This design was run with a modified .lib file in place of the original IHP SG13G2 PDK's. Gate delays, capacitances and power were changed (see the excerpt below), so these are not the results of the original IHP SG13G2. The PDK's .lef, .gds and wire RC files are unchanged.

===== config.mk =====
export PLATFORM = ihp-sg13g2
export DESIGN_NAME = rc4_ctrl
export DESIGN_NICKNAME = d
export VERILOG_FILES = /design/src/rtl/rc4_ctrl.sv
export SDC_FILE = /design/constraint.sdc
export NUM_CORES = 1
export LEC_CHECK = 0
export BUFFER_PORTS_ARGS = -buffer_cell sg13g2_buf_2
export CORE_MARGIN = 24
export CORE_UTILIZATION = 64
export CTS_CLUSTER_SIZE = 6
export DETAILED_ROUTE_END_ITERATION = 10
export LIB_FILES = /design/modified/sg13g2_stdcell_typ_1p20V_25C.lib
export PLACE_DENSITY = 0.87
export SKIP_CTS_REPAIR_TIMING = 1
export SYNTH_ARGS = -nofsm -noshare
export SYNTH_HDL_FRONTEND = slang
export SYNTH_SLANG_ARGS = --single-unit

===== constraint.sdc =====
create_clock -name clk -period 1.65 [get_ports clk]
set_input_delay 0.2475 -clock clk [delete_from_list [all_inputs] [get_ports clk]]
set_output_delay 0.2475 -clock clk [all_outputs]
set_load 0.01 [all_outputs]

===== src/rtl/rc4_ctrl.sv =====
`timescale 1ns/1ps
// rc4_ctrl -- session controller sitting between a host and an RC4 key
// generator. Holds a 16-byte key store, sequences the generator through
// S-box init (SINIT), key scheduling (KSA), optional keystream drop (DROP)
// and en/decryption (CRYPT), and XORs host data with the keystream.
//
// Build option: define RC4_DROP_EN to insert the DROP state, which
// discards the first 256 keystream bytes before CRYPT.
//
// Ports:
//   clk, rst                  clock, async active-low reset
//   key_wr/key_addr/key_wdata key store write port (IDLE only)
//   key_len                   key length, 0 or >16 means 16; sampled on start
//   start, stop               session begin pulse / abort-or-end
//   ks_byte, ks_valid         keystream from the key generator
//   din/din_valid/din_ready   input data handshake
//   dout/dout_valid/dout_ready output data handshake
//   NS                        generator mode (INIT/KEY_GENE/EN_DE_CODE)
//   key_init                  key byte fed to the generator during KSA
//   busy                      high whenever a session is active
module rc4_ctrl (
    input  logic       clk,
    input  logic       rst,
    input  logic       key_wr,
    input  logic [3:0] key_addr,
    input  logic [7:0] key_wdata,
    input  logic [4:0] key_len,
    input  logic       start,
    input  logic       stop,
    input  logic [7:0] ks_byte,
    input  logic       ks_valid,
    input  logic [7:0] din,
    input  logic       din_valid,
    output logic       din_ready,
    output logic [7:0] dout,
    output logic       dout_valid,
    input  logic       dout_ready,
    output logic [1:0] NS,
    output logic [7:0] key_init,
    output logic       busy
);

    localparam int unsigned CNT_W  = 9;
    localparam int unsigned KIDX_W = 4;
    localparam int unsigned KEY_N  = 16;
    localparam logic [1:0]  NS_INIT     = 2'b00;
    localparam logic [1:0]  NS_KEY_GENE = 2'b01;
    localparam logic [1:0]  NS_CODE     = 2'b10;
    localparam logic [CNT_W-1:0] CNT_LAST = CNT_W'(255);

    typedef enum logic [2:0] {
        S_IDLE  = 3'd0,
        S_SINIT = 3'd1,
        S_KSA   = 3'd2,
`ifdef RC4_DROP_EN
        S_DROP  = 3'd3,
`endif
        S_CRYPT = 3'd4
    } state_e;

    state_e            state_q, state_d;
    logic [CNT_W-1:0]  cnt_q, cnt_d;
    logic [KIDX_W-1:0] kidx_q, kidx_d;
    logic [KIDX_W-1:0] klast_q;
    logic [7:0]        key_q [KEY_N];
    logic [7:0]        dout_q;
    logic              dout_valid_q;
    logic              sess_go;
    logic [KIDX_W-1:0] klast_new;

    // A start that coincides with stop is treated as stop.
    assign sess_go   = (state_q == S_IDLE) && start && !stop;
    // Last key index for the sampled length; 0 or >16 selects all 16 bytes.
    assign klast_new = ((key_len == 5'd0) || (key_len > 5'd16)) ?
                       KIDX_W'(KEY_N - 1) : KIDX_W'(key_len - 5'd1);

    // State register with sequencing counters.
    always_ff @(posedge clk or negedge rst) begin
        if (!rst) begin
            state_q <= S_IDLE;
            cnt_q   <= '0;
            kidx_q  <= '0;
        end else begin
            state_q <= state_d;
            cnt_q   <= cnt_d;
            kidx_q  <= kidx_d;
        end
    end

    // Next-state logic.
    always_comb begin
        state_d = state_q;
        cnt_d   = cnt_q;
        kidx_d  = kidx_q;
        case (state_q)
            S_IDLE: begin
                if (sess_go) begin
                    state_d = S_SINIT;
                    cnt_d   = '0;
                end
            end
            S_SINIT: begin
                if (cnt_q == CNT_LAST) begin
                    state_d = S_KSA;
                    cnt_d   = '0;
                    kidx_d  = '0;
                end else begin
                    cnt_d = cnt_q + CNT_W'(1);
                end
            end
            S_KSA: begin
                kidx_d = (kidx_q == klast_q) ? '0 : kidx_q + KIDX_W'(1);
                if (cnt_q == CNT_LAST) begin
`ifdef RC4_DROP_EN
                    state_d = S_DROP;
`else
                    state_d = S_CRYPT;
`endif
                    cnt_d = '0;
                end else begin
                    cnt_d = cnt_q + CNT_W'(1);
                end
            end
`ifdef RC4_DROP_EN
            // Only cycles carrying a keystream byte count as dropped.
            S_DROP: begin
                if (ks_valid) begin
                    if (cnt_q == CNT_LAST) begin
                        state_d = S_CRYPT;
                        cnt_d   = '0;
                    end else begin
                        cnt_d = cnt_q + CNT_W'(1);
                    end
                end
            end
`endif
            S_CRYPT: begin
                state_d = S_CRYPT;
            end
            default: begin
                state_d = S_IDLE;
            end
        endcase
        if ((state_q != S_IDLE) && stop) begin
            state_d = S_IDLE;
            cnt_d   = '0;
            kidx_d  = '0;
        end
    end

    // Output decode.
    always_comb begin
        NS        = NS_INIT;
        busy      = 1'b1;
        key_init  = 8'h00;
        din_ready = 1'b0;
        case (state_q)
            S_IDLE:  busy = 1'b0;
            S_SINIT: NS = NS_INIT;
            S_KSA: begin
                NS       = NS_KEY_GENE;
                key_init = key_q[kidx_q];
            end
`ifdef RC4_DROP_EN
            S_DROP:  NS = NS_CODE;
`endif
            S_CRYPT: begin
                NS        = NS_CODE;
                din_ready = ks_valid & (~dout_valid_q | dout_ready);
            end
            default: busy = 1'b0;
        endcase
    end

    // Key store, sampled key length and output data register.
    always_ff @(posedge clk or negedge rst) begin
        if (!rst) begin
            for (int i = 0; i < KEY_N; i++) key_q[i] <= 8'h00;
            klast_q      <= '0;
            dout_q       <= 8'h00;
            dout_valid_q <= 1'b0;
        end else begin
            if (state_q == S_IDLE) begin
                if (key_wr) key_q[key_addr] <= key_wdata;
                if (sess_go) klast_q <= klast_new;
            end
            // A stop throws away any output not yet taken.
            if (busy && stop) begin
                dout_q       <= 8'h00;
                dout_valid_q <= 1'b0;
            end else if (din_valid && din_ready) begin
                dout_q       <= din ^ ks_byte;
                dout_valid_q <= 1'b1;
            end else if (dout_ready) begin
                dout_valid_q <= 1'b0;
            end
        end
    end

    assign dout       = dout_q;
    assign dout_valid = dout_valid_q;

endmodule


===== ihp-sg13g2_excerpts/config.mk =====
# From ihp-sg13g2/config.mk (excerpt)
# The design's config.mk overrides what is set with ?=.
export DONT_USE_CELLS += \
sg13g2_lgcp_1 \
sg13g2_sighold \
sg13g2_slgcp_1 \
sg13g2_dfrbp_2
export IO_PLACER_V ?= Metal2
export IO_PLACER_H ?= Metal3
export MIN_ROUTING_LAYER    ?= Metal2
export MAX_ROUTING_LAYER    ?= Metal5

===== ihp-sg13g2_excerpts/tech.lef =====
# From ihp-sg13g2/lef/sg13g2_tech.lef (excerpt)
LAYER Metal1
  TYPE ROUTING ;
  DIRECTION HORIZONTAL ;
  PITCH 0.42 ;
  WIDTH 0.16 ;
END Metal1
LAYER Metal2
  TYPE ROUTING ;
  DIRECTION VERTICAL ;
  PITCH 0.48 ;
  WIDTH 0.20 ;
END Metal2
LAYER Metal3
  TYPE ROUTING ;
  DIRECTION HORIZONTAL ;
  PITCH 0.42 ;
  WIDTH 0.20 ;
END Metal3
LAYER Metal4
  TYPE ROUTING ;
  DIRECTION VERTICAL ;
  PITCH 0.48 ;
  WIDTH 0.20 ;
END Metal4
LAYER Metal5
  TYPE ROUTING ;
  DIRECTION HORIZONTAL ;
  PITCH 0.42 ;
  WIDTH 0.20 ;
END Metal5
# From ihp-sg13g2/lef/sg13g2_stdcell.lef (excerpt)
SITE CoreSite
  CLASS CORE ;
  SIZE 0.48 BY 3.78 ;
END CoreSite

===== ihp-sg13g2_excerpts/setRC.tcl =====
# From ihp-sg13g2/setRC.tcl (excerpt)
# Resistance in kohm and capacitance in pF, per um of wire. Final timing uses extracted values instead.
set_layer_rc -layer Metal2 -resistance 2.53519E-03 -capacitance 1.69121E-04
set_layer_rc -layer Metal3 -resistance 1.54329E-03 -capacitance 1.82832E-04
set_layer_rc -layer Metal4 -resistance 6.31424E-04 -capacitance 1.66454E-04
set_layer_rc -layer Metal5 -resistance 6.84051E-04 -capacitance 8.57431E-05
set_wire_rc -signal -resistance 2.07259E-03 -capacitance 1.73072E-04
set_wire_rc -clock -resistance 2.48603E-03 -capacitance 1.44812E-04

===== ihp-sg13g2_excerpts/modified/cells.lib =====
/* Modified .lib (not the original IHP SG13G2 values) */
/* Excerpt of the modified library that the flow read. It holds, for a selection of cell families,
   the type with the most total area after synthesis of the first run. It also covers part of the
   worst setup path after synthesis of the first run. Some of that path's arcs have their delay
   table, with only the index points near the path's slews and loads. Of an arc's conditions, only
   those that set its delay on the path are kept. The other tables are samples, cut to their first
   index points. Everything else is left out. */
/* /design/modified/sg13g2_stdcell_typ_1p20V_25C.lib (modified) */
library (sg13g2_stdcell_typ_1p20V_25C) {
  delay_model : table_lookup;
  capacitive_load_unit (1,pf);
  leakage_power_unit : "1pW";
  time_unit : "1ns";
  voltage_unit : "1V";
  input_threshold_pct_fall : 50;
  input_threshold_pct_rise : 50;
  nom_voltage : 1.2;
  output_threshold_pct_fall : 50;
  output_threshold_pct_rise : 50;
  slew_lower_threshold_pct_fall : 20;
  slew_lower_threshold_pct_rise : 20;
  slew_upper_threshold_pct_fall : 80;
  slew_upper_threshold_pct_rise : 80;
  power_lut_template (POWER_7x7ds1) {
    variable_1 : input_transition_time;
    variable_2 : total_output_net_capacitance;
  }
  lu_table_template (TIMING_DELAY_7x7ds1) {
    variable_1 : input_net_transition;
    variable_2 : total_output_net_capacitance;
  }
  power_lut_template (passive_POWER_7x1ds1) {
    variable_1 : input_transition_time;
  }
  cell (sg13g2_a21o_1) {
    area : 12.7008;
    cell_leakage_power : 318.175;
    pin (X) {
      direction : "output";
      function : "((A1*A2)+B1)";
      max_capacitance : 0.3;
      timing () {
        related_pin : "A1";
        timing_sense : positive_unate;
        timing_type : combinational;
        cell_rise (TIMING_DELAY_7x7ds1) {
          index_1 ("0.0186, 0.0966");
          index_2 ("0.001, 0.0234, 0.039");
          values ( \
            "0.054115, 0.101478, 0.130967", \
            "0.0781508, 0.125598, 0.155072" \
          );
        }
      }
    }
    pin (A1) {
      direction : "input";
      capacitance : 0.00394049;
      rise_capacitance : 0.00392947;
      fall_capacitance : 0.00395153;
    }
    pin (A2) {
      direction : "input";
      capacitance : 0.00407064;
      rise_capacitance : 0.00413452;
      fall_capacitance : 0.00400676;
    }
    pin (B1) {
      direction : "input";
      capacitance : 0.00381586;
      rise_capacitance : 0.00390914;
      fall_capacitance : 0.0037226;
    }
  }
  cell (sg13g2_and4_1) {
    area : 14.5152;
    cell_leakage_power : 227.863;
    pin (X) {
      direction : "output";
      function : "(A*B*C*D)";
      max_capacitance : 0.3;
      timing () {
        related_pin : "A";
        timing_sense : positive_unate;
        timing_type : combinational;
        cell_rise (TIMING_DELAY_7x7ds1) {
          index_1 ("0.0186, 0.0966");
          index_2 ("0.001, 0.0234");
          values ( \
            "0.121748, 0.210416", \
            "0.15393, 0.243332" \
          );
        }
      }
    }
    pin (A) {
      direction : "input";
      capacitance : 0.00282003;
      rise_capacitance : 0.00280412;
      fall_capacitance : 0.00283594;
    }
    pin (B) {
      direction : "input";
      capacitance : 0.00296999;
      rise_capacitance : 0.00301101;
      fall_capacitance : 0.00292896;
    }
    pin (C) {
      direction : "input";
      capacitance : 0.00296452;
      rise_capacitance : 0.00301661;
      fall_capacitance : 0.00291242;
    }
    pin (D) {
      direction : "input";
      capacitance : 0.00297399;
      rise_capacitance : 0.00303732;
      fall_capacitance : 0.00291064;
    }
  }
  cell (sg13g2_buf_2) {
    area : 9.072;
    pin (X) {
      direction : "output";
      function : "A";
      max_capacitance : 0.6;
      timing () {
        related_pin : "A";
        timing_sense : positive_unate;
        timing_type : combinational;
        cell_rise (TIMING_DELAY_7x7ds1) {
          index_1 ("0.0186, 0.0966, 0.174, 0.3294");
          index_2 ("0.078, 0.1296, 0.216");
          values ( \
            "0.15297, 0.217726, 0.326084", \
            "0.187596, 0.252307, 0.360455", \
            "0.210792, 0.275583, 0.383769", \
            "0.245509, 0.309923, 0.417825" \
          );
        }
      }
    }
    pin (A) {
      direction : "input";
      capacitance : 0.00267165;
      rise_capacitance : 0.00271626;
      fall_capacitance : 0.00262703;
    }
  }
  cell (sg13g2_buf_4) {
    area : 14.5152;
    cell_leakage_power : 452.054;
    pin (X) {
      direction : "output";
      function : "A";
      max_capacitance : 1.2;
      internal_power () {
        related_pin : "A";
        rise_power (POWER_7x7ds1) {
          index_1 ("0.0186, 0.0966");
          index_2 ("0.001, 0.0936, 0.156");
          values ( \
            "0.024217, 0.0266078, 0.0267982", \
            "0.0238622, 0.0255296, 0.0259416" \
          );
        }
      }
    }
    pin (A) {
      direction : "input";
      capacitance : 0.00377619;
      rise_capacitance : 0.00393638;
      fall_capacitance : 0.00361601;
    }
  }
  cell (sg13g2_dfrbpq_1) {
    area : 48.9888;
    cell_leakage_power : 872.982;
    pin (Q) {
      direction : "output";
      function : "IQ";
      max_capacitance : 0.3;
      timing () {
        related_pin : "CLK";
        timing_sense : non_unate;
        timing_type : rising_edge;
        cell_rise (TIMING_DELAY_7x7ds1) {
          index_1 ("0.0186, 0.0966");
          index_2 ("0.001, 0.0234, 0.039");
          values ( \
            "0.135991, 0.192754, 0.230439", \
            "0.168678, 0.225941, 0.263727" \
          );
        }
      }
    }
    pin (CLK) {
      direction : "input";
      capacitance : 0.00285277;
      rise_capacitance : 0.00305843;
      fall_capacitance : 0.00261283;
      internal_power () {
        rise_power (passive_POWER_7x1ds1) {
          index_1 ("0.0186, 0.0966");
          values ( \
            "0.0206575, 0.0199351" \
          );
        }
      }
    }
    pin (D) {
      direction : "input";
      capacitance : 0.00146221;
      rise_capacitance : 0.00145182;
      fall_capacitance : 0.00147261;
    }
    pin (RESET_B) {
      direction : "input";
      capacitance : 0.00523926;
      rise_capacitance : 0.00524949;
      fall_capacitance : 0.00523073;
    }
    ff (IQ,IQN) {
      clear : "RESET_B'";
      clocked_on : "CLK";
      next_state : "D";
    }
  }
  cell (sg13g2_inv_1) {
    area : 5.4432;
    cell_leakage_power : 81.9042;
    pin (Y) {
      direction : "output";
      function : "!(A)";
      max_capacitance : 0.3;
      timing () {
        related_pin : "A";
        timing_sense : negative_unate;
        timing_type : combinational;
        cell_rise (TIMING_DELAY_7x7ds1) {
          index_1 ("0.0186, 0.0966");
          index_2 ("0.001, 0.0234");
          values ( \
            "0.0176856, 0.0730113", \
            "0.0342567, 0.109546" \
          );
        }
      }
    }
    pin (A) {
      direction : "input";
      capacitance : 0.00384238;
      rise_capacitance : 0.00391173;
      fall_capacitance : 0.00377305;
    }
  }
  cell (sg13g2_mux2_1) {
    area : 18.144;
    cell_leakage_power : 344.875;
    pin (X) {
      direction : "output";
      function : "(!S*A0)+(S*A1)";
      max_capacitance : 0.3;
      internal_power () {
        related_pin : "S";
        rise_power (POWER_7x7ds1) {
          index_1 ("0.0186, 0.0966, 0.174");
          index_2 ("0.001, 0.0234");
          values ( \
            "0.0162474, 0.0169287", \
            "0.0160839, 0.0167306", \
            "0.0160281, 0.0165481" \
          );
        }
      }
    }
    pin (A0) {
      direction : "input";
      capacitance : 0.00428205;
      rise_capacitance : 0.00434744;
      fall_capacitance : 0.00421664;
    }
    pin (A1) {
      direction : "input";
      capacitance : 0.0044423;
      rise_capacitance : 0.00450743;
      fall_capacitance : 0.00437717;
    }
    pin (S) {
      direction : "input";
      capacitance : 0.00777748;
      rise_capacitance : 0.00784875;
      fall_capacitance : 0.00770621;
    }
  }
  cell (sg13g2_mux4_1) {
    area : 38.1024;
    pin (X) {
      direction : "output";
      function : "(A0*(!S0*!S1))+(A1*(S0*!S1))+(A2*(!S0*S1))+(A3*(S0*S1))";
      max_capacitance : 0.3;
      timing () {
        related_pin : "S0";
        timing_sense : negative_unate;
        timing_type : combinational;
        when : "(A2 * !A3 * S1)";
        cell_fall (TIMING_DELAY_7x7ds1) {
          index_1 ("0.174, 0.3294");
          index_2 ("0.001, 0.0234");
          values ( \
            "0.186973, 0.245088", \
            "0.213731, 0.271708" \
          );
        }
      }
    }
    pin (A0) {
      direction : "input";
      capacitance : 0.0042849;
      rise_capacitance : 0.00435186;
      fall_capacitance : 0.00421794;
    }
    pin (A1) {
      direction : "input";
      capacitance : 0.00425;
      rise_capacitance : 0.00431285;
      fall_capacitance : 0.00418717;
    }
    pin (A2) {
      direction : "input";
      capacitance : 0.00428282;
      rise_capacitance : 0.00434711;
      fall_capacitance : 0.00421852;
    }
    pin (A3) {
      direction : "input";
      capacitance : 0.00437793;
      rise_capacitance : 0.00444042;
      fall_capacitance : 0.00431542;
    }
    pin (S0) {
      direction : "input";
      capacitance : 0.0127031;
      rise_capacitance : 0.0151392;
      fall_capacitance : 0.010267;
    }
    pin (S1) {
      direction : "input";
      capacitance : 0.0077278;
      rise_capacitance : 0.00781288;
      fall_capacitance : 0.00764271;
    }
  }
  cell (sg13g2_nand2_1) {
    area : 7.2576;
    cell_leakage_power : 134.868;
    pin (Y) {
      direction : "output";
      function : "!(A*B)";
      max_capacitance : 0.3;
      timing () {
        related_pin : "B";
        timing_sense : negative_unate;
        timing_type : combinational;
        cell_rise (TIMING_DELAY_7x7ds1) {
          index_1 ("0.0186, 0.0966");
          index_2 ("0.001, 0.0234");
          values ( \
            "0.0180058, 0.0613612", \
            "0.0355209, 0.0907616" \
          );
        }
      }
    }
    pin (A) {
      direction : "input";
      capacitance : 0.00320338;
      rise_capacitance : 0.00324968;
      fall_capacitance : 0.00315708;
    }
    pin (B) {
      direction : "input";
      capacitance : 0.00330571;
      rise_capacitance : 0.00343659;
      fall_capacitance : 0.00317482;
    }
  }
  cell (sg13g2_nor2_1) {
    area : 7.2576;
    cell_leakage_power : 109.459;
    pin (Y) {
      direction : "output";
      function : "!(A+B)";
      max_capacitance : 0.3;
      timing () {
        related_pin : "A";
        timing_sense : negative_unate;
        timing_type : combinational;
        cell_rise (TIMING_DELAY_7x7ds1) {
          index_1 ("0.0186, 0.0966, 0.174");
          index_2 ("0.001, 0.0234");
          values ( \
            "0.0356557, 0.146979", \
            "0.055769, 0.173434", \
            "0.0666978, 0.196517" \
          );
        }
      }
    }
    pin (A) {
      direction : "input";
      capacitance : 0.00328393;
      rise_capacitance : 0.00325315;
      fall_capacitance : 0.00331471;
    }
    pin (B) {
      direction : "input";
      capacitance : 0.00315258;
      rise_capacitance : 0.00323219;
      fall_capacitance : 0.00307297;
    }
  }
  cell (sg13g2_o21ai_1) {
    area : 9.072;
    cell_leakage_power : 159.566;
    pin (Y) {
      direction : "output";
      function : "!((A1+A2)*B1)";
      max_capacitance : 0.3;
      timing () {
        related_pin : "A1";
        timing_sense : negative_unate;
        timing_type : combinational;
        cell_rise (TIMING_DELAY_7x7ds1) {
          index_1 ("0.0186, 0.0966, 0.174");
          index_2 ("0.001, 0.0234");
          values ( \
            "0.0554784, 0.18561", \
            "0.0791391, 0.212507", \
            "0.0945237, 0.235525" \
          );
        }
      }
    }
    pin (A1) {
      direction : "input";
      capacitance : 0.00498989;
      rise_capacitance : 0.00512699;
      fall_capacitance : 0.0048528;
    }
    pin (A2) {
      direction : "input";
      capacitance : 0.00494409;
      rise_capacitance : 0.00522076;
      fall_capacitance : 0.00466742;
    }
    pin (B1) {
      direction : "input";
      capacitance : 0.00475025;
      rise_capacitance : 0.00488344;
      fall_capacitance : 0.00461707;
    }
  }
  cell (sg13g2_or2_1) {
    area : 9.072;
    cell_leakage_power : 198.768;
    pin (X) {
      direction : "output";
      function : "(A+B)";
      max_capacitance : 0.3;
      timing () {
        related_pin : "A";
        timing_sense : positive_unate;
        timing_type : combinational;
        cell_rise (TIMING_DELAY_7x7ds1) {
          index_1 ("0.0186, 0.0966, 0.174");
          index_2 ("0.001, 0.0234");
          values ( \
            "0.0417114, 0.0905323", \
            "0.0692125, 0.118421", \
            "0.0869478, 0.136799" \
          );
        }
      }
    }
    pin (A) {
      direction : "input";
      capacitance : 0.00254281;
      rise_capacitance : 0.00253308;
      fall_capacitance : 0.00255254;
    }
    pin (B) {
      direction : "input";
      capacitance : 0.00236603;
      rise_capacitance : 0.00241943;
      fall_capacitance : 0.00231263;
    }
  }
  cell (sg13g2_xor2_1) {
    area : 14.5152;
    cell_leakage_power : 306.796;
    pin (X) {
      direction : "output";
      function : "(A^B)";
      max_capacitance : 0.3;
      timing () {
        related_pin : "A";
        timing_sense : non_unate;
        timing_type : combinational;
        cell_rise (TIMING_DELAY_7x7ds1) {
          index_1 ("0.0186, 0.0966, 0.174");
          index_2 ("0.001, 0.0234, 0.039");
          values ( \
            "0.046981, 0.152534, 0.224826", \
            "0.0698717, 0.179014, 0.251542", \
            "0.08388, 0.201304, 0.274439" \
          );
        }
      }
    }
    pin (A) {
      direction : "input";
      capacitance : 0.00683687;
      rise_capacitance : 0.00691824;
      fall_capacitance : 0.00675549;
    }
    pin (B) {
      direction : "input";
      capacitance : 0.00611138;
      rise_capacitance : 0.00620796;
      fall_capacitance : 0.0060148;
    }
  }
}

(results with the modified .lib)
# After elaboration in Yosys (flattened, before gate mapping)
# Index checks and enable logic that the tools add are counted.
# Widths: inputs -> output; s select.
[totals] reg_bits=157 in_bits=41 out_inout_bits=21 wordCells=94
[op_classes] addsub=3 magnitude_cmp=4 eq_ne=8 muxes=29 n_bitwise=6 reduce_logical=22
[ops] op="$bwmux 128" count=1
[ops] op="$mux 8" count=6
[ops] op="$bmux 8 s4" count=1
[ops] op="$demux 8 s4" count=1
[ops] op="$mux 9" count=3
[ops] op="$pmux 9 s2" count=1
[ops] op="$mux 4" count=4
[ops] op="$mux 3" count=4
[ops] op="$pmux 3 s4" count=1
[ops] op="$reduce_bool 3->1" count=4
[ops] op="$ge 5x5->1 const B" count=2
[ops] op="$not 4->5" count=2
[ops] op="$add 9x1->9 const B" count=1
[ops] op="$eq 9x8->1 const B" count=1
[ops] op="$pmux 4 s2" count=1
[ops] op="$reduce_and 2->1" count=4
[ops] op="$xor 8x8->8" count=1
[ops] op="$logic_and 1x1->1" count=6
[ops] op="$ne 3x3->1 const B" count=2
[ops] op="$gt 5x5->1 const B" count=1
[ops] op="$logic_not 5->1" count=1
[ops] op="$lt 5x1->1 const B" count=1
[ops] op="$mux 1" count=5
[ops] op="$add 4x1->4 const B" count=1
[ops] op="17 further kinds" count=17

# Logic depth before layout (Yosys ltp)
# Gate-level depths: netlist of the first run.
[logic_depth] word_depth=7 depth_mapped=7 mapped_depth_nobuf=4

# Worst setup path after synthesis of the first run
# Ideal clock, no wire load.
[synth_timing] path_type="register to output" start="reg kidx_q[2]" end="out key_init[7]" arrival_time_ps=826 t_required_ps=1402 slack_ps=576 stages_incl_launch_ff=6 n_path_buf=2 path_cell_list="dfrbpq_1 > buf_4 > buf_2 > mux4_1 > nand2_1 > nand4_1"
[synth_via] elab_chain_cells=5
[synth_lines] item="start: declaration" line_no="63" rtl="logic [KIDX_W-1:0] kidx_q, kidx_d;"
[synth_lines] item="start signal: assignment" line_no="86" rtl="kidx_q <= kidx_d;"
[synth_lines] item="$not 4->5 (not written as such)" line_no="162" rtl="key_init = key_q[kidx_q];"
[synth_lines] item="$bmux 8 s4" line_no="162"
[synth_lines] item="$mux 8 (not written as such) (2 in series)" line_no="162"
[synth_lines] item="$mux 8" line_no="157" rtl="case (state_q)"
[synth_lines] item="end: declaration" line_no="39" rtl="output logic [7:0] key_init,"
# Every way passes these cells. The select of a mux whose other input is x is not followed.

# Worst setup path after layout of the first run
[layout_timing] start="reg kidx_q[1]" end="out key_init[1]"
# Same word-level chain as after synthesis.

# Cells and area after synthesis of the first run, for the excerpt's cell types
[synth_cells_by_type] cell_type="dfrbpq_1" count=157 area_um2=7691.2
[synth_cells_by_type] cell_type="mux2_1" count=134 area_um2=2431.3
[synth_cells_by_type] cell_type="mux4_1" count=32 area_um2=1219.3
[synth_cells_by_type] cell_type="buf_4" count=15 area_um2=217.7
[synth_cells_by_type] cell_type="xor2_1" count=13 area_um2=188.7
[synth_cells_by_type] cell_type="nand2_1" count=25 area_um2=181.4
[synth_cells_by_type] cell_type="a21o_1" count=14 area_um2=177.8
[synth_cells_by_type] cell_type="and4_1" count=10 area_um2=145.2
[synth_cells_by_type] cell_type="nor2_1" count=19 area_um2=137.9
[synth_cells_by_type] cell_type="buf_2" count=13 area_um2=117.9
[synth_cells_by_type] cell_type="o21ai_1" count=12 area_um2=108.9
[synth_cells_by_type] cell_type="inv_1" count=8 area_um2=43.5
[synth_cells_by_type] cell_type="or2_1" count=3 area_um2=27.2
[synth_cells_by_type] cell_type="other types (26)" count=140 area_um2=1578.4
[synth_cells_by_type] cell_type="all cells" count=595 area_um2=14266.5

# Cell delays on the worst setup path before layout of the first run
# Ideal clock, no wire load.
[synth_path_start] path_type="register to output" launch_clk_at_ns=0.0000
[synth_path_arcs] cell_type="dfrbpq_1" arc="CLK->Q" edges="rise->rise" input_slew_ns=0.0000 output_load_pF=0.0039 cell_delay_ns=0.1356
[synth_path_arcs] cell_type="buf_4" arc="A->X" edges="rise->rise" input_slew_ns=0.0247 output_load_pF=0.1012 cell_delay_ns=0.1397
[synth_path_arcs] cell_type="buf_2" arc="A->X" edges="rise->rise" input_slew_ns=0.1031 output_load_pF=0.1157 cell_delay_ns=0.2368
[synth_path_arcs] cell_type="mux4_1" arc="S0->X" edges="rise->fall" input_slew_ns=0.2190 output_load_pF=0.0032 cell_delay_ns=0.2004
[synth_path_arcs] cell_type="nand2_1" arc="B->Y" edges="fall->rise" input_slew_ns=0.0312 output_load_pF=0.0032 cell_delay_ns=0.0253
[synth_path_arcs] cell_type="nand4_1" arc="A->Y" edges="rise->fall" input_slew_ns=0.0210 output_load_pF=0.0100 cell_delay_ns=0.0884
[synth_path_end] arrival_time_ns=0.8262 t_required_ns=1.4025 slack_ns=0.5763

(results with the modified .lib)
==> results.md, run 1 <==
- Outcome: finished with violations
- Violated checks: fanout limit
- Crit-path cells: buf_1 > buf_1 > mux4_1 > nand4_1 > nand4_1 > buf_2
- Min-Delay Startpoint: stop
- Metal2 Wirelength: 14.2 mm
- CTS Buf Count: 49
- Metal3 wire length: 11.6 mm
- Tcrit/Tclk final: 90.6%
- Max layer used: Metal5
- Endpoints failing setup: 0
- Initial antenna violation count: 0
- Fin worst setup slack: 0.155 ns
- Fin area: 16,300 sq um
- Syn Inst Count: 595
- Via density: 7.33
- Chip height: 197 um
- Routability congestion estimate: 0.561
- Initial DRC count: 403
- Number of remaining DRC errors: 0
- Area after DPL: 14,800 sq um
- Crit path max-delay cell type: buf_1
- Full die area: 38,900 sq um
- CTS tree: built
- Layout cell share with drive strength beyond 1: 19.8%
- R2R Path Start: state_q[2]
- Reg-to-reg setup timing slack: 0.41 ns
- ANT nets after route: 0
- CP peak stage delay: 0.20 ns
- Tap cells: 0
- Top-Level Pins: 62
- Maxcap violations: 0
- WHS Endpoint: state_q[2]
- Detailed placement HPWL: 19.2 mm
- Vias in the first global route: 5,715
- Site row count: 38
- Antenna fix cells: 0
- Clock root buffer: buf_8
- Worst hold slack: 0.0914 ns
- Crit path DAT: 1.25 ns
- RR Endpoint: key_q[60]
- Post-synth top flop: dfrbpq_1
- GR Util All Layers: 9.38%
- Most frequent cells in the layout: dfrbpq_1, mux2_1, buf_2
- Remaining Overflow, GRT: 0
- Distinct cells, synth: 39
- Crit path depth: 6
- Fin Setup TNS: 0 ns
- Critical Path End Type: output port
- Reg power frac: 64.6%
- Combinational Power Share: 7.5%
- Yosys reg bits: 157
- Clock Skew: 0.00587 ns
- Placed cell count: 683
- CTS H-tree depth: 5
- Hold Vio Cnt, Final: 0
- Syn nets: 636
- Worst path required time: 1.40 ns
- Leak: 663 nW
- Post-Place Worst Slack: 0.335 ns
- Pint: 16.6 mW
- Mean post-synth cell area: 24.0 sq um
- Final wirelength: 27.1 mm
- P&R area growth vs syn: 14.5%
- RSZ-0062 raised after global routing: no
- Worst setup SP type: register
- CP max FO: 6
- Crit Path Class: register to output port
- NumNets Final: 776
- Relative slew slack: 83.1%
- Starting density of the core: 66.5%
- Total core area: 21,400 sq um
- Routed vias: 5,398
- First-pass GRT wire length: 41.9 mm
- TritonRoute pass-1 iters: 4
- Fillers: 767
- Peak VDD IR: 10,800 uV
- Hold Path Depth: 2
- Sequential element share of the synthesized area: 53.9%
- Routed length on Metal4: 1.31 mm
- PortBufs: 61
- # clock sinks: 157
- Psw: 2.06 mW
- CTS clk-pin slew, worst paths: 0.02 ns
- CP bufs+invs: 3
- Max Buffers Root-to-Sink: 3
- Clock Latency Late Sink: 0.33 ns
- Worst hold-check path type: input port to register
- Final Slew Violations: 0
- Power Dens Cells: 1140 nW/um^2
- Crit path max-delay family: buffers and inverters
- Clock power share: 27.9%
- Routed wire per std cell: 36.8 um
- Synthesized area: 14,300 sq um
- Chip Width: 197 um
- Switch share: 11.0%
- Max Fclk: 669 MHz
- Synthesis Warnings: 1
- Tmin final: 1.50 ns
- Largest net degree at the start of global routing: 17
- Pins over their fanout limit: 1
- Reg2reg path depth: 5
- Layout Cells excl Fill: 736
- Worst-margin pin slew: 0.424 ns
- Most common cell after layout, fill and taps aside: dfrbpq_1
area by class of cell:
cell class / count / area, sq um / area share (%)
repair buffers: 149 / 1310 / 8.04
multi-input cells: 369 / 5750 / 35.2
flip-flops and latches: 157 / 7690 / 47.1
inverters: 9 / 50.8 / 0.311
clock buffers: 52 / 1530 / 9.37
per-stage QoR:
stage                     total power, mW  utilization, %
after floorplan                      13.1               -
after global placement               13.3            69.0
after detailed placement             13.4            69.0
after CTS                            18.6            76.1
after global routing                 18.9            76.2
final                                18.6            76.2
cell families after synthesis:
| logic type | Yosys count | synth area share, % |
|---|---|---|
| buffers and inverters | 69 | 5.79 |
| muxes | 167 | 25.7 |
| DFF | 157 | 53.9 |
| xor gates and xnor gates | 15 | 1.53 |
| and+or+nand+nor | 151 | 10.3 |
| AOI/OAI and AO/OA | 36 | 2.76 |
Yosys cell counts (all sizes together), types with 9 or more instances:
| cell | instances | area share [%] |
|---|---|---|
| mux2 | 135 | 17 |
| a21o | 14 | 1.2 |
| nand2 | 25 | 1.3 |
| buf | 60 | 5.4 |
| inv | 9 | 0.36 |
| dfrbpq | 157 | 54 |
| nor3 | 11 | 0.75 |
| nand4 | 15 | 1.1 |
| mux4 | 32 | 8.5 |
| and2 | 9 | 0.57 |
| xor2 | 13 | 1.3 |
| nand2b | 19 | 1.2 |
| nor2 | 24 | 1.3 |
| and4 | 11 | 1.1 |
| nand3 | 15 | 0.95 |
| o21ai | 12 | 0.76 |
per-layer routing:
| metal | GRT usage (%) | up-vias |
|---|---|---|
| Metal1 | - | 2593 |
| Metal2 | 24.1 | 2637 |
| Metal3 | 14.0 | 166 |
| Metal4 | 0.579 | 2 |
| Metal5 | 0 | - |
power groups by stage:
stage                     logic, mW  clock network, mW  registers (mW)
after global routing           1.47               5.39            12.1
final                          1.40               5.20            12.0
after detailed placement       1.37                  0            12.1
after global placement         1.32                  0            12.0
after CTS                      1.39               5.22            12.0
after floorplan                1.21                  0            11.9
flip-flops by register name, indices dropped and copies added, names as in the netlist:
register	flops
key_q	128
kidx_q	4
state_q	3
klast_q	4
cnt_q	9
dout	8
dout_valid	1
how the worst max path moves through the flow:
| stage | endpoint | slack [ns] | start |
|---|---|---|---|
| 6_report | key_init[1] | 0.15 | kidx_q[1] |
| 4_1_cts | key_init[2] | 0.04 | kidx_q[1] |
| 3_3_place_gp | key_init[5] | 0.40 | kidx_q[2] |
| 5_1_grt | key_init[5] | 0.06 | kidx_q[3] |
| 2_1_floorplan | key_init[7] | 0.58 | kidx_q[2] |
| 3_5_place_dp | key_q[4] | 0.33 | key_wr |
(Power assumes the default switching activity.)
==> inputs of run 2 (changes only) <==
--- a/config.mk
+++ b/config.mk
@@ -12,6 +12,7 @@
 export DETAILED_ROUTE_END_ITERATION = 10
 export LIB_FILES = /design/modified/sg13g2_stdcell_typ_1p20V_25C.lib
 export PLACE_DENSITY = 0.87
+export RECOVER_POWER = 25
 export SKIP_CTS_REPAIR_TIMING = 1
 export SYNTH_ARGS = -nofsm -noshare
 export SYNTH_HDL_FRONTEND = slang
(results with the modified .lib)
==> run 2 against run 1 <==
Compared with the run above:
- the flow still finishes with violations (fanout limit)
- via count decreased by 0.17%
- die area is the same
- critical endpoint is now key_init[0]
- non-clock buffer count did not move
- first-iteration DRC count is 0.25% higher
- largest cell class unchanged
- clock skew is essentially flat
- hold slack about the same
- routed wire length is essentially flat
- sequential share of layout area about the same
- sequential power is essentially flat
==> results.md, run 2 (same netlist as run 1, synthesis figures left out) <==
- Tap cells: 0 (unchanged)
- Crit path max-delay cell type: nor4_2
- Clock Latency Late Sink: 0.33 ns (about the same)
- # clock sinks: 157 (unchanged)
- Pins over their fanout limit: 1 (unchanged)
- Most frequent cells in the layout: dfrbpq_1, mux2_1, buf_1
- Tmin final: 1.50 ns (+0.00755 ns)
- Total power: 18.6 mW (about the same)
- Reg-to-reg setup timing slack: 0.41 ns (about the same)
- Peak VDD IR: 10,800 uV (about the same)
- NumNets Final: 776 (unchanged)
- Violated checks: fanout limit
- Relative slew slack: 82.3% (-0.79 points)
- Max Buffers Root-to-Sink: 3 (unchanged)
- Largest register FFs: 128 (unchanged)
- Site row count: 38 (unchanged)
- Tcrit/Tclk final: 91.1% (+0.46 points)
- Initial antenna violation count: 0 (unchanged)
- Crit-path cells: or2_2 > nor4_2 > nand2_1 > nand4_1 > buf_2
- Worst setup SP type: register
- P&R area growth vs syn: 14.5% (about the same)
- Layout cell share with drive strength beyond 1: 19.4% (-0.41 points)
- Vias in the first global route: 5,715 (unchanged)
- Outcome: finished with violations
- CTS H-tree depth: 5 (unchanged)
- Max Fclk: 666 MHz (-0.50%)
- Maxcap violations: 0 (unchanged)
- Fin Setup TNS: 0 ns (unchanged)
- PortBufs: 61 (unchanged)
- Final wirelength: 27.1 mm (about the same)
- Clock root buffer: buf_8
- Final Core Density: 76.2% (about the same)
- Crit path DAT: 1.26 ns (about the same)
- Min-Delay Startpoint: stop
- Hold Path Depth: 2 (unchanged)
- Largest net degree at the start of global routing: 17 (unchanged)
- Remaining Overflow, GRT: 0 (unchanged)
- Routability congestion estimate: 0.561 (unchanged)
- First-pass GRT wire length: 41.9 mm (unchanged)
- CTS Buf Count: 49 (unchanged)
- TritonRoute pass-1 iters: 4 (unchanged)
- Via density: 7.32 (-0.17%)
- GR Util All Layers: 9.38% (unchanged)
- Detailed placement HPWL: 19.2 mm (unchanged)
- Routed vias: 5,389 (-0.17%)
- Leak: 663 nW (about the same)
- RR Endpoint: key_q[60]
- Worst hold slack: 0.0914 ns (-0.0000941 ns)
- Number of remaining DRC errors: 0 (unchanged)
- Chip Width: 197 um (unchanged)
- R2R Path Start: state_q[2]
- WHS Endpoint: state_q[2]
- Worst path required time: 1.40 ns (about the same)
- Fillers: 770 (+0.39%)
- Worst-margin pin slew: 0.444 ns (+0.0197 ns)
- Top-Level Pins: 62 (unchanged)
- Hold Vio Cnt, Final: 0 (unchanged)
- Initial DRC count: 404 (+0.25%)
- Final Slew Violations: 0 (unchanged)
- Full die area: 38,900 sq um (unchanged)
- Clock Skew: 0.00598 ns (+0.000109 ns)
- Endpoints failing setup: 0 (unchanged)
- Chip height: 197 um (unchanged)
- Antenna fix cells: 0 (unchanged)
- Top reg by flops: key_q
- CP peak stage delay: 0.36 ns (+0.16 ns)
- CP max FO: 6 (unchanged)
- Routed wire per std cell: 36.8 um (about the same)
- Total core area: 21,400 sq um (unchanged)
- CTS clk-pin slew, worst paths: 0.02 ns (about the same)
- Power Dens Cells: 1140 nW/um^2 (about the same)
- Most common cell after layout, fill and taps aside: dfrbpq_1
- Critical Path End Type: output port
- Reg2reg path depth: 5 (unchanged)
- Crit Path Class: register to output port
- Starting density of the core: 66.5% (unchanged)
- RSZ-0062 raised after global routing: no
- CTS tree: built
- ANT nets after route: 0 (unchanged)
- Worst hold-check path type: input port to register
## run 2: worst max path at each step
stage | startpoint | end | slack, ns | depth (start not counted)
after global routing | kidx_q[3] | key_init[5] | 0.06 | 6
after CTS | kidx_q[1] | key_init[2] | 0.04 | 5
after detailed placement | key_wr | key_q[4] | 0.33 | 5
final | state_q[2] | key_init[0] | 0.15 | 5
after floorplan | kidx_q[2] | key_init[7] | 0.58 | 5
after global placement | kidx_q[2] | key_init[5] | 0.40 | 6
## run 2: worst max-delay path: cells and delay by family, from the launching register on
| kind | cells | cell delay (ns) |
|---|---|---|
| DFF | 1 | 0.19 |
| and+or+nand+nor | 4 | 0.67 |
| buffers and inverters | 1 | 0.08 |
## run 2: layout make-up
| class | instances | area, sq um | share of cell area [%] |
|---|---|---|---|
| Sequential cell | 157 | 7690 | 47.1 |
| Timing Repair Buffer | 149 | 1310 | 8.01 |
| Clock buffer | 52 | 1530 | 9.38 |
| Multi-Input combinational cell | 369 | 5750 | 35.2 |
| Inverter | 9 | 50.8 | 0.311 |
## run 2: report_power, final
group / total, mW / internal (mW) / switching (mW)
logic: 1.40 / 1.03 / 0.360
registers: 12.0 / 11.6 / 0.421
clock network: 5.20 / 3.92 / 1.28
## run 2: stage by stage
step                worst slack [ns]  instances  instance area (sq um)
floorplan                      0.576        595                  14300
global placement               0.400        683                  14800
detailed placement             0.335        683                  14800
CTS                           0.0420        735                  16300
global route                  0.0637        736                  16300
finish                         0.147        736                  16300
## run 2: metal layers
layer / global-route usage [%] / wire length [um] / up-vias
Metal1: - / - / 2593
Metal2: 24.1 / 14500 / 2655
Metal3: 14.0 / 11600 / 138
Metal4: 0.579 / 1060 / 3
Metal5: 0 / 16 / -
==> inputs of run 3 (changes only) <==
--- a/config.mk
+++ b/config.mk
@@ -11,6 +11,7 @@
 export CTS_CLUSTER_SIZE = 6
 export DETAILED_ROUTE_END_ITERATION = 10
 export LIB_FILES = /design/modified/sg13g2_stdcell_typ_1p20V_25C.lib
+export MAX_ROUTING_LAYER = Metal4
 export PLACE_DENSITY = 0.87
 export RECOVER_POWER = 25
 export SKIP_CTS_REPAIR_TIMING = 1
(results with the modified .lib)
==> run 3 against run 2 <==
Compared with the run above:
- the flow still finishes with violations (fanout limit)
- global-route usage grew 3.6 points
- sequential cell count is the same
- via count rose by 0.89%
- largest power group unchanged
- die area is the same
- fmax shrank 5.6%
==> results.md, run 3 (same netlist as run 1, synthesis figures left out) <==
- RSZ-0062 raised after global routing: no
- Site row count: 38 (unchanged)
- Area after DPL: 14,800 sq um (unchanged)
- Crit path max-delay family: buffers and inverters
- CTS clk-pin slew, worst paths: 0.02 ns (about the same)
- Reg2reg path depth: 5 (unchanged)
- Initial antenna violation count: 0 (unchanged)
- Detailed placement HPWL: 19.2 mm (unchanged)
- Fin area: 16,300 sq um (about the same)
- Tmin final: 1.59 ns (+0.0886 ns)
- Clock Skew: 0.00699 ns (+0.00101 ns)
- Worst hold slack: 0.0813 ns (-0.0100 ns)
- Routed length on Metal4: 1.28 mm (+21%)
- Worst-margin pin slew: 0.424 ns (-0.0206 ns)
- Layout cell share with drive strength beyond 1: 19.3% (-0.14 points)
- ANT nets after route: 0 (unchanged)
- CP max FO: 8 (+2)
- Relative slew slack: 83.1% (+0.82 points)
- Via density: 7.39 (+0.89%)
- Vias in the first global route: 5,742 (+0.47%)
- Hold Vio Cnt, Final: 0 (unchanged)
- TritonRoute pass-1 iters: 4 (unchanged)
- Final Slew Violations: 0 (unchanged)
- Metal2 Wirelength: 14.1 mm (-2.2%)
- CP peak stage delay: 0.32 ns (-0.04 ns)
- Clock Latency Late Sink: 0.33 ns (about the same)
- CP bufs+invs: 3 (+2)
- Most frequent cells in the layout: dfrbpq_1, mux2_1, buf_1
- Power Dens Cells: 1140 nW/um^2 (about the same)
- Crit Path Class: register to output port
- Placed cell count: 683 (unchanged)
- First-pass GRT wire length: 42.1 mm (+0.36%)
- PortBufs: 61 (unchanged)
- Max Fclk: 628 MHz (-5.6%)
- P&R area growth vs syn: 14.5% (about the same)
- Endpoints failing setup: 0 (unchanged)
- Max layer used: Metal4
- Fin Setup TNS: 0 ns (unchanged)
- Worst setup SP type: register
- Tcrit/Tclk final: 96.4% (+5.4 points)
- Starting density of the core: 66.5% (unchanged)
- Most common cell after layout, fill and taps aside: dfrbpq_1
- Critical Path End Type: output port
- Total power: 18.6 mW (about the same)
- Largest net degree at the start of global routing: 17 (unchanged)
- Reg-to-reg setup timing slack: 0.42 ns (about the same)
- Crit path DAT: 1.34 ns (+0.08 ns)
- Routed vias: 5,437 (+0.89%)
- Leak: 663 nW (about the same)
- # clock sinks: 157 (unchanged)
- Layout Cells excl Fill: 736 (unchanged)
- Min-Delay Startpoint: stop
- Remaining Overflow, GRT: 0 (unchanged)
- Chip height: 197 um (unchanged)
- NumNets Final: 776 (unchanged)
- Routed wire per std cell: 36.6 um (-0.55%)
- Top reg by flops: key_q
- Top-Level Pins: 62 (unchanged)
- CTS tree: built
- Full die area: 38,900 sq um (unchanged)
- RR Endpoint: key_q[60]
- Hold Path Depth: 2 (unchanged)
- Metal3 wire length: 11.5 mm (-0.32%)
- Outcome: finished with violations
- Crit-path cells: buf_8 > buf_4 > mux4_1 > nand3_1 > nand4_1 > buf_2
- Routability congestion estimate: 0.701 (+25%)
- CTS Buf Count: 49 (unchanged)
- Pins over their fanout limit: 1 (unchanged)
- Tap cells: 0 (unchanged)
- Violated checks: fanout limit
- Worst hold-check path type: input port to register
- Chip Width: 197 um (unchanged)
- Total core area: 21,400 sq um (unchanged)
- Antenna fix cells: 0 (unchanged)
- Largest register FFs: 128 (unchanged)
- Final wirelength: 26.9 mm (-0.55%)
- Crit path max-delay cell type: dfrbpq_1
- R2R Path Start: state_q[2]
- Peak VDD IR: 10,900 uV (about the same)
- Number of remaining DRC errors: 0 (unchanged)
- CTS H-tree depth: 5 (unchanged)
- GR Util All Layers: 13.0% (+3.6 points)
- Clock root buffer: buf_8
- Initial DRC count: 424 (+5.0%)
- Worst path required time: 1.40 ns (about the same)
- Maxcap violations: 0 (unchanged)
- Max Buffers Root-to-Sink: 3 (unchanged)
- WHS Endpoint: state_q[2]
## run 3: changes by cell type in the layout (fill, tap and decap cells not counted)
| cell | previous run | this run |
|---|---|---|
| dfrbpq_1 | 156 | 157 |
| dfrbpq_2 | 1 | 0 |
## run 3: worst max path at each step
stage,slack [ns],end,start,cells past startpoint
after detailed placement,0.33,key_q[4],key_wr,5
after global placement,0.40,key_init[5],kidx_q[2],6
after floorplan,0.58,key_init[7],kidx_q[2],5
after CTS,0.04,key_init[2],kidx_q[1],5
final,0.06,key_init[7],kidx_q[2],6
after global routing,0.0001,key_init[2],kidx_q[2],6
## run 3: cell type report
cell class	instances	area [sq um]
clock buffers	52	1530
fillers	770	5110
repair buffers	149	1310
flip-flops and latches	157	7690
inverters	9	50.8
multi-input cells	369	5750
## run 3: power by group
part           switching [mW]  internal (mW)  total (mW)
sequential              0.418           11.6        12.0
clock                    1.28           3.92        5.20
combinational           0.360           1.04        1.40
total                    2.06           16.6        18.6
## run 3: per-layer routing
layer | vias up | GRT usage [%]
Metal4 | 0 | 0.648
Metal2 | 2660 | 24.1
Metal5 | - | -
Metal1 | 2598 | -
Metal3 | 179 | 14.0
## run 3: worst reg2reg max path: stages (launching register included)
cell and delay, ns:
dfrbpq_1 0.18, or2_2 0.15, nor4_2 0.26, nand2b_1 0.26
buf_2 0.18, mux2_1 0.11
## run 3: stage by stage
stage	utilization (%)	setup slack, ns
floorplan	-	0.576
finish	76.2	0.0589
global route	76.2	0.000149
detailed placement	69.0	0.335
CTS	76.1	0.0420
global placement	69.0	0.400
